[src/rtl/chan_array_stream_merge.sv]
// chan_array_stream_merge
// Merges NCH independent valid/ready ingress streams into one registered
// output stream. Each channel owns a DEPTH-entry FIFO; a round-robin arbiter
// picks the next non-empty channel whenever the output register can load.
// A synchronous flush clears every FIFO, the output register and the arbiter.
module chan_array_stream_merge #(
   parameter int NCH   = 6,
   parameter int WIDTH = 8,
   parameter int DEPTH = 4
) (
   input  logic                       clk,
   input  logic                       rst_n,
   input  logic                       flush,
   input  logic                       in_valid   [NCH],
   input  logic [WIDTH-1:0]           in_data    [NCH],
   output logic                       in_ready   [NCH],
   output logic                       out_valid,
   output logic [WIDTH-1:0]           out_data,
   output logic [$clog2(NCH)-1:0]     out_chan,
   input  logic                       out_ready,
   output logic [$clog2(DEPTH):0]     fill_level [NCH]
);

   localparam int CW = $clog2(NCH);
   localparam int PW = $clog2(DEPTH);
   localparam int LW = $clog2(DEPTH) + 1;

   // Ingress becomes live one edge after reset release
   logic                 live_q;

   // Per-channel storage and bookkeeping
   logic [WIDTH-1:0]     mem_q     [NCH][DEPTH];
   logic [PW-1:0]        wr_ptr_q  [NCH];
   logic [PW-1:0]        wr_ptr_d  [NCH];
   logic [PW-1:0]        rd_ptr_q  [NCH];
   logic [PW-1:0]        rd_ptr_d  [NCH];
   logic [LW-1:0]        cnt_q     [NCH];
   logic [LW-1:0]        cnt_d     [NCH];
   logic                 push      [NCH];
   logic                 pop       [NCH];

   // Arbitration and output register
   logic                 load_en;
   logic                 grant_vld;
   logic [CW-1:0]        grant_idx;
   logic [WIDTH-1:0]     head_data;
   logic [CW-1:0]        rr_q;
   logic [CW-1:0]        rr_d;
   logic                 out_valid_q;
   logic                 out_valid_d;
   logic [WIDTH-1:0]     out_data_q;
   logic [WIDTH-1:0]     out_data_d;
   logic [CW-1:0]        out_chan_q;
   logic [CW-1:0]        out_chan_d;

   // The output register may take a new word when empty or being drained
   assign load_en = !out_valid_q || out_ready;

   // Accept a word only into a FIFO that is not full right now; a same-cycle
   // pop never opens a slot early, so in_ready depends only on the count
   always_comb begin
      for (int i = 0; i < NCH; i++) begin
         in_ready[i] = live_q && !flush && (cnt_q[i] < LW'(DEPTH));
         push[i]     = in_valid[i] && in_ready[i];
      end
   end

   // Round-robin search starting at rr for the first non-empty FIFO
   always_comb begin
      int idx;
      grant_vld = 1'b0;
      grant_idx = '0;
      idx       = 0;
      for (int k = 0; k < NCH; k++) begin
         idx = int'(rr_q) + k;
         if (idx >= NCH) begin
            idx = idx - NCH;
         end
         if (!grant_vld && (cnt_q[idx] != '0)) begin
            grant_vld = 1'b1;
            grant_idx = CW'(idx);
         end
      end
   end

   // Pop strobe for the granted channel and its head word
   always_comb begin
      head_data = '0;
      for (int i = 0; i < NCH; i++) begin
         pop[i] = load_en && grant_vld && !flush && (grant_idx == CW'(i));
         if (grant_idx == CW'(i)) begin
            head_data = mem_q[i][rd_ptr_q[i]];
         end
      end
   end

   // Per-channel pointer and count next state; flush zeroes everything
   always_comb begin
      for (int i = 0; i < NCH; i++) begin
         wr_ptr_d[i] = wr_ptr_q[i];
         rd_ptr_d[i] = rd_ptr_q[i];
         cnt_d[i]    = cnt_q[i];
         if (flush) begin
            wr_ptr_d[i] = '0;
            rd_ptr_d[i] = '0;
            cnt_d[i]    = '0;
         end else begin
            if (push[i]) begin
               wr_ptr_d[i] = wr_ptr_q[i] + PW'(1);
            end
            if (pop[i]) begin
               rd_ptr_d[i] = rd_ptr_q[i] + PW'(1);
            end
            case ({push[i], pop[i]})
               2'b10:   cnt_d[i] = cnt_q[i] + LW'(1);
               2'b01:   cnt_d[i] = cnt_q[i] - LW'(1);
               default: cnt_d[i] = cnt_q[i];
            endcase
         end
      end
   end

   // Output register and arbiter pointer next state
   always_comb begin
      out_valid_d = out_valid_q;
      out_data_d  = out_data_q;
      out_chan_d  = out_chan_q;
      rr_d        = rr_q;
      if (flush) begin
         out_valid_d = 1'b0;
         rr_d        = '0;
      end else if (load_en) begin
         out_valid_d = grant_vld;
         if (grant_vld) begin
            out_data_d = head_data;
            out_chan_d = grant_idx;
            rr_d       = (grant_idx == CW'(NCH - 1)) ? '0 : grant_idx + CW'(1);
         end
      end
   end

   // Control state: liveness, pointers, counts, output register, arbiter
   always_ff @(posedge clk or negedge rst_n) begin
      if (!rst_n) begin
         live_q      <= 1'b0;
         out_valid_q <= 1'b0;
         out_data_q  <= '0;
         out_chan_q  <= '0;
         rr_q        <= '0;
         for (int i = 0; i < NCH; i++) begin
            wr_ptr_q[i] <= '0;
            rd_ptr_q[i] <= '0;
            cnt_q[i]    <= '0;
         end
      end else begin
         live_q      <= 1'b1;
         out_valid_q <= out_valid_d;
         out_data_q  <= out_data_d;
         out_chan_q  <= out_chan_d;
         rr_q        <= rr_d;
         for (int i = 0; i < NCH; i++) begin
            wr_ptr_q[i] <= wr_ptr_d[i];
            rd_ptr_q[i] <= rd_ptr_d[i];
            cnt_q[i]    <= cnt_d[i];
         end
      end
   end

   // FIFO storage write; payload needs no reset since counts gate its use
   always_ff @(posedge clk) begin
      for (int i = 0; i < NCH; i++) begin
         if (push[i]) begin
            mem_q[i][wr_ptr_q[i]] <= in_data[i];
         end
      end
   end

   // Drive outputs from registered state
   always_comb begin
      out_valid = out_valid_q;
      out_data  = out_data_q;
      out_chan  = out_chan_q;
      for (int i = 0; i < NCH; i++) begin
         fill_level[i] = cnt_q[i];
      end
   end

endmodule

[config.mk]
export PLATFORM = asap7
export DESIGN_NAME = chan_array_stream_merge
export DESIGN_NICKNAME = d
export VERILOG_FILES = /design/src/rtl/chan_array_stream_merge.sv
export SDC_FILE = /design/constraint.sdc
export NUM_CORES = 1
export LEC_CHECK = 0
export ABC_AREA = 1
export BUFFER_PORTS_ARGS = -buffer_cell BUFx3_ASAP7_75t_R
export CAP_MARGIN = 15
export CORE_MARGIN = 1.5
export CORE_UTILIZATION = 65
export CORNER = TC
export DETAILED_ROUTE_END_ITERATION = 12
export GPL_ROUTABILITY_DRIVEN = 0
export GPL_TIMING_DRIVEN = 0
export MAX_ROUTING_LAYER = M5
export PLACE_DENSITY = 0.95
export RECOVER_POWER = 25
export SYNTH_ARGS = -nofsm -noshare
export SYNTH_HDL_FRONTEND = slang
export SYNTH_SLANG_ARGS = --single-unit
export TNS_END_PERCENT = 20
[constraint.sdc]
# times in ps, capacitances in fF
create_clock -name clk -period 1425 [get_ports clk]
set_clock_uncertainty 20 [all_clocks]
set_input_delay 71.25 -clock clk [delete_from_list [all_inputs] [get_ports clk]]
set_output_delay 71.25 -clock clk [all_outputs]
set_load 2 [all_outputs]
# Yosys cells after proc, flatten, opt, wreduce, memory -nomap -nowiden
# Memories as Yosys holds them, arrays and structs flattened.
# Cells that the tools add are included.
dict set report totals {
  mem_bits_rw 192
  mem_count 1
  elab_cells 327
  rom_bits 0
  regBits 58
  latchBits 0
  in_bits 58
}
dict set report op_classes {
  n_shift 0
  div 0
  n_mul 0
  n_eq_ne 17
  addsub 36
  bitwise 19
  reduce_logical 69
  magnitude_cmp 36
  n_mux 126
}
# memory depth word_bits rd rd_clocked_by_memory_dff write_ports line
set memory_table {}
lappend memory_table {mem_q 6 32 6 0 6 32} ;# logic [WIDTH-1:0] mem_q [NCH][DEPTH];
# op n
set op_table {}
lappend op_table {{32-bit 2-to-1 mux} 12}
lappend op_table {{32-bit by 4-bit greater-or-equal comparator with 1-bit output, second input constant} 6}
lappend op_table {{8-bit 2-to-1 mux} 24}
lappend op_table {{32-bit inverter} 6}
lappend op_table {{8-bit binary-select mux with 2-bit select} 6}
lappend op_table {{8-bit demux with 2-bit select} 6}
lappend op_table {{3-bit 2-to-1 mux} 28}
lappend op_table {{3-bit binary-select mux with 3-bit select} 6}
lappend op_table {{2-bit 2-to-1 mux} 24}
lappend op_table {{3-bit greater-or-equal comparator, second input constant} 13}
lappend op_table {{2-bit inverter with 3-bit output} 12}
lappend op_table {{3-bit one-hot mux with 2 select lines} 6}
lappend op_table {{3-bit nonzero test} 12}
lappend op_table {{1-bit logical AND} 32}
lappend op_table {{2-bit nonzero test} 14}
lappend op_table {{4-bit by 3-bit subtractor with 5-bit output, second input constant} 5}
lappend op_table {{2-bit by 1-bit adder with 2-bit output, second input constant} 12}
lappend op_table {{3-bit by 1-bit adder with 3-bit output, second input constant} 7}
lappend op_table {{4-bit by 3-bit greater-or-equal comparator with 1-bit output, second input constant} 5}
lappend op_table {{3-bit by 1-bit less-than comparator with 1-bit output, second input constant} 6}
lappend op_table {{3-bit less-than comparator, second input constant} 6}
lappend op_table {{3-bit by 1-bit subtractor with 3-bit output, second input constant} 6}
lappend op_table {{1-bit 2-to-1 mux} 14}
lappend op_table {{2-bit by 1-bit == test with 1-bit output, second input constant} 6}
lappend op_table {{14 further kinds} 29}

# Logic depth before layout (Yosys ltp)
dict set report depth {
  word_depth 30
  ltp_mapped 21
}

# Worst setup path after synthesis
# No wires, ideal clock.
dict set report synth_timing {
  path_type {register to register}
  startpoint {register rr_q[2]}
  endpoint {register cnt_q, in the netlist fill_level[4]}
  arrival_ps 504.6
  stages_incl_launch_ff 19
  setup_time_ps 19.0
  t_required_ps 1386.0
  path_buffers 0
  slack_ps 881.5
  period_less_slack_ps 543.5
  path_cell_list {DFFASRHQNx1 > INVx2 > OAI21x1 > OAI21x1 > INVx3 > NOR2x1 > OAI21x1 > NOR3x2 > NAND3x2 > NOR2x1 > NOR2x1 > NAND2x2 > NAND2x2 > NOR2x2 > NAND2x1 > INVx1 > FAx1 > INVx1 > AO22x2}
}
dict set report synth_via {
  elab_chain_cells 29
  word_cells_on_any_way 84
}
# item line
set synth_rtl {}
lappend synth_rtl {{start: declaration} 47} ;# logic [CW-1:0] rr_q;
lappend synth_rtl {{start signal: assignment} 160} ;# rr_q <= rr_d;
lappend synth_rtl {{branches (longest 25 deep; another with 4-bit by 3-bit subtractor with 5-bit output)} -}
lappend synth_rtl {{1-bit logical AND (*)} 90} ;# pop[i] = load_en && grant_vld && !flush && (grant_idx == CW'(i));
lappend synth_rtl {{2-bit by 1-bit == test with 1-bit output / 2-bit == test (equally long branches)} 114} ;# case ({push[i], pop[i]})
lappend synth_rtl {{3-bit one-hot mux with 2 select lines} 114}
lappend synth_rtl {{3-bit 2-to-1 mux} 103} ;# if (flush) begin
lappend synth_rtl {{end signal: indexed assignment} 164} ;# cnt_q[i] <= cnt_d[i];
lappend synth_rtl {{end: declaration} 37} ;# logic [LW-1:0] cnt_q [NCH];
# Every way passes the cells marked *. The select of a mux whose other input is x is not followed.
# A chain may end at the register's enable or synchronous reset.

# Worst setup path in the final report
# Ends and elaborated chain as after synthesis.

==> metrics.csv <==
stage,metric,value,unit
status,status,"complete, no violations",
sta,RSZ-0062 raised after global routing,false,
drt,via/cell ratio,7.51,
min_path,worst min-delay path category,primary input to flip-flop,
layout,number of diodes,0,
place,Buffers on Ports,92,
worst_setup_path,CP max FO,9,
drt,DR DRC count,0,
worst_setup_path,cell chain of the critical path,INVx2 > OAI21x1 > OAI21x1 > INVx3 > NOR2x1 > OAI21x1 > NOR3x2 > NAND3x2 > NOR2x1 > NOR2x1 > NAND2x2 > NAND2x2 > NOR2x2 > NAND2x1 > INVx1 > FAx1 > INVx1 > AO22x2,
worst_setup_path,FF-to-FF Start,rr_q[2],
clocking,CTS tree,built,
synthesis,sequential area share after synthesis,42.4,%
synthesis,"Cell Area, Synth",184,µm²
sta,final hold vios,0,
synthesis,Synth async-reset ratio,23.2,%
global_route,grt total ovfl,0,
power,Max VDD drop,2.40,mV
global_route,first-pass GRT wire length,6.40,mm
layout,Final Util,77.0,%
clocking,Worst-path clk slew,18,ps
floorplanning,Die Area,393,µm²
worst_setup_path,"Largest stage delay, worst path",82,ps
sta,post-route setup TNS,0,ps
synthesis,syn_area_per_cell,0.130,µm²
synthesis,post-synth top area cell,DFFHQNx1,
drt,wire length on M2,1.32,mm
global_route,vias in the first global route,12913,
clocking,H-tree lvl count,1,
place,HPWL after detailed placement,2.81,mm
floorplanning,chip height,19.8,µm
synthesis,Seq cells post-synth,250,
place,placed inst area,198,µm²
global_route,grt M4 use,2.16,%
floorplanning,I/O Pins,94,
power,Pleak,188,nW
layout,fin area,213,µm²
sta,FMAX,1630,MHz
synthesis,"top cells by area, synth","DFFHQNx1 30%, AO21x1 12%, DFFASRHQNx1 12%",
layout,nets,1767,
layout,Layout area overhead,15.8,%
power,pwr dens,4930,nW/µm²
synthesis,synth warn,1,
global_route,GRT busiest layer,M2,
drt,vias,13876,
clocking,cts bufs inserted,29,
sta,fin crit share,43.1,%
drt,WL/cell,2.19,µm
min_path,HP Start,in_valid[0],
floorplanning,Die W,19.8,µm
place,post-place setup slack,827,ps
worst_setup_path,Worst Path Arrival,679,ps
synthesis,Syn Inst Count,1417,
synthesis,Yosys top cell area share,30.5,%
min_path,hold depth,4,
min_path,Hold Crit Endpoint,wr_ptr_q[0],
clocking,clk sink count,250,
worst_setup_path,FF-to-FF setup slack,810,ps
layout,"commonest cells after routing, fill and taps aside","260 x AO21x1, 232 x NAND2x1, 201 x OA21x2, 194 x BUFx2, 192 x DFFHQNx1",
sta,worst-margin pin slew,271,ps
worst_setup_path,family with the most delay on the worst path,simple AND/OR/NAND/NOR gates,
worst_setup_path,Worst Setup Start Kind,flip-flop,
layout,multi-input combinational cell area,94.8,µm²
layout,"commonest non-fill, non-tap cell in the layout",AO21x1,
floorplanning,Initial Util,66.5,%
worst_setup_path,CP Class,flip-flop to flip-flop,
drt,WL M4,494,µm
run,Max-Cap Viols,0,
worst_setup_path,Worst Reg-to-Reg Cells,18,
clocking,CTS root buffer,BUFx4,
drt,final WL,4.05,mm
floorplanning,num rows,61,
layout,share of cells above drive strength 1,36.2,%
clocking,clock buffer depth,3,
sta,max_slew headroom,15.2,%
drt,DRT iter0 DRCs,285,
global_route,M3 usage,27.1,%
drt,Detail Route M3 WL,2.10,mm
drt,DRT antenna net count,0,
global_route,GR Util All Layers,16.1,%
clocking,worst-skew pair later-pin latency,105,ps
sta,"Slew Viols, Final",0,
synthesis,top_reg_cell synth,DFFHQNx1,
global_route,largest net degree at the start of global routing,59,
sta,Final WS setup,810,ps
worst_setup_path,Worst Path Buf+Inv,4,
worst_setup_path,Crit. End Element,flip-flop,
worst_setup_path,Critical R2R Capture,fill_level[4],
layout,fillers,1166,
floorplanning,core footprint,277,µm²
global_route,grt M2 use,27.7,%
drt,drt pass-1 iters,4,
synthesis,Cell variety after synth,37,
worst_setup_path,Critical Path RT,1489,ps
layout,register area,78.0,µm²
sta,final setup fails,0,
worst_setup_path,slowest CP cell,DFFASRHQNx1,
sta,Tmin final,615,ps
==> timing repair <==
action / in CTS / in global routing
hold buffers: 104 / 1
hold endpoints to repair: 253 / 1
setup buffers: 0 / 0
==> metal layers <==
layer	vias to the layer above	share of wire [%]
M5	0	3.4
M7	-	0
M3	1058	52
M6	0	0
M1	5216	-
M2	7469	33
M4	133	12
==> final cells by class <==
type / instances / share of cell area, %
Timing Repair Buffer: 197 / 7.31
Inverter: 119 / 2.53
Tap cell: 122 / 1.67
Buffer: 74 / 2.66
Tie cell: 59 / 1.21
Sequential cell: 250 / 36.6
Clock inverter: 2 / 0.0890
Clock buffer: 52 / 3.38
Multi-Input combinational cell: 973 / 44.5
==> kinds of logic after synthesis <==
group                      synth area share (%)
AOI/OAI and AO/OA                          29.0
and+or+nand+nor                            21.4
DFF                                        42.4
buffers and inverters                      6.01
xor gates and xnor gates                  0.571
adders and majority gates                 0.666
other                                    0.0238
==> registers in the layout, indices dropped and copies added, names as in the netlist <==
signal,cells
wr_ptr_q,12
out_data,8
out_chan,3
fill_level,18
rr_q,3
mem_q,192
live_q,1
rd_ptr_q,12
out_valid,1
==> how the worst max path moves through the flow <==
| stage | from | end | cells after the start |
|---|---|---|---|
| 6_report | rr_q[2] | fill_level[4] | 18 |
| 3_5_place_dp | rr_q[2] | fill_level[4] | 18 |
| 3_3_place_gp | rr_q[2] | fill_level[4] | 18 |
| 5_1_grt | rr_q[2] | fill_level[4] | 18 |
| 4_1_cts | rr_q[2] | fill_level[4] | 18 |
| 2_1_floorplan | rr_q[2] | fill_level[4] | 18 |
==> metrics by stage <==
stage	hold WS (ps)	cells	power, mW
detailed placement	38.5	1689	0.878
CTS	0.590	1847	1.04
floorplan	30.1	1475	0.794
global placement	38.4	1689	0.869
global route	0.815	1848	1.08
finish	5.15	1848	1.05
==> synthesized netlist by cell type (2+ instances only) <==
| cell | n |
|---|---|
| OA22x2 | 9 |
| DFFASRHQNx1 | 58 |
| AOI21x1 | 20 |
| AO221x1 | 2 |
| AO22x1 | 6 |
| DFFHQNx1 | 192 |
| NAND2x2 | 9 |
| OAI21x1 | 35 |
| NOR2x1 | 47 |
| BUFx2 | 69 |
| AO21x1 | 260 |
| NAND3x1 | 5 |
| XOR2x1 | 5 |
| BUFx4f | 3 |
| BUFx6f | 2 |
| NOR3x1 | 2 |
| OR3x1 | 21 |
| OR4x1 | 6 |
| AND2x2 | 58 |
| NAND3x2 | 3 |
| INVx3 | 2 |
| NAND2x1 | 232 |
| AND3x1 | 23 |
| AOI22x1 | 4 |
| OA21x2 | 201 |
| INVx2 | 8 |
| FAx1 | 6 |
| INVx1 | 109 |
| NOR2x2 | 5 |
| AND4x1 | 7 |
| NOR3x2 | 2 |
==> worst reg2reg max path, stage delays in order, from the launching register on <==
cell	delay, ps
DFFASRHQNx1	82
INVx2	30
OAI21x1	20
OAI21x1	29
INVx3	25
NOR2x1	16
OAI21x1	36
NOR3x2	38
NAND3x2	28
NOR2x1	17
NOR2x1	20
NAND2x2	24
NAND2x2	36
NOR2x2	28
NAND2x1	27
INVx1	18
FAx1	65
INVx1	15
AO22x2	24
==> power by group <==
part	internal [mW]	total (mW)	switching [mW]
logic	0.255	0.556	0.301
clock network	0.0918	0.166	0.0741
registers	0.290	0.328	0.0380
Note: power is estimated with default switching activity, not from simulation.
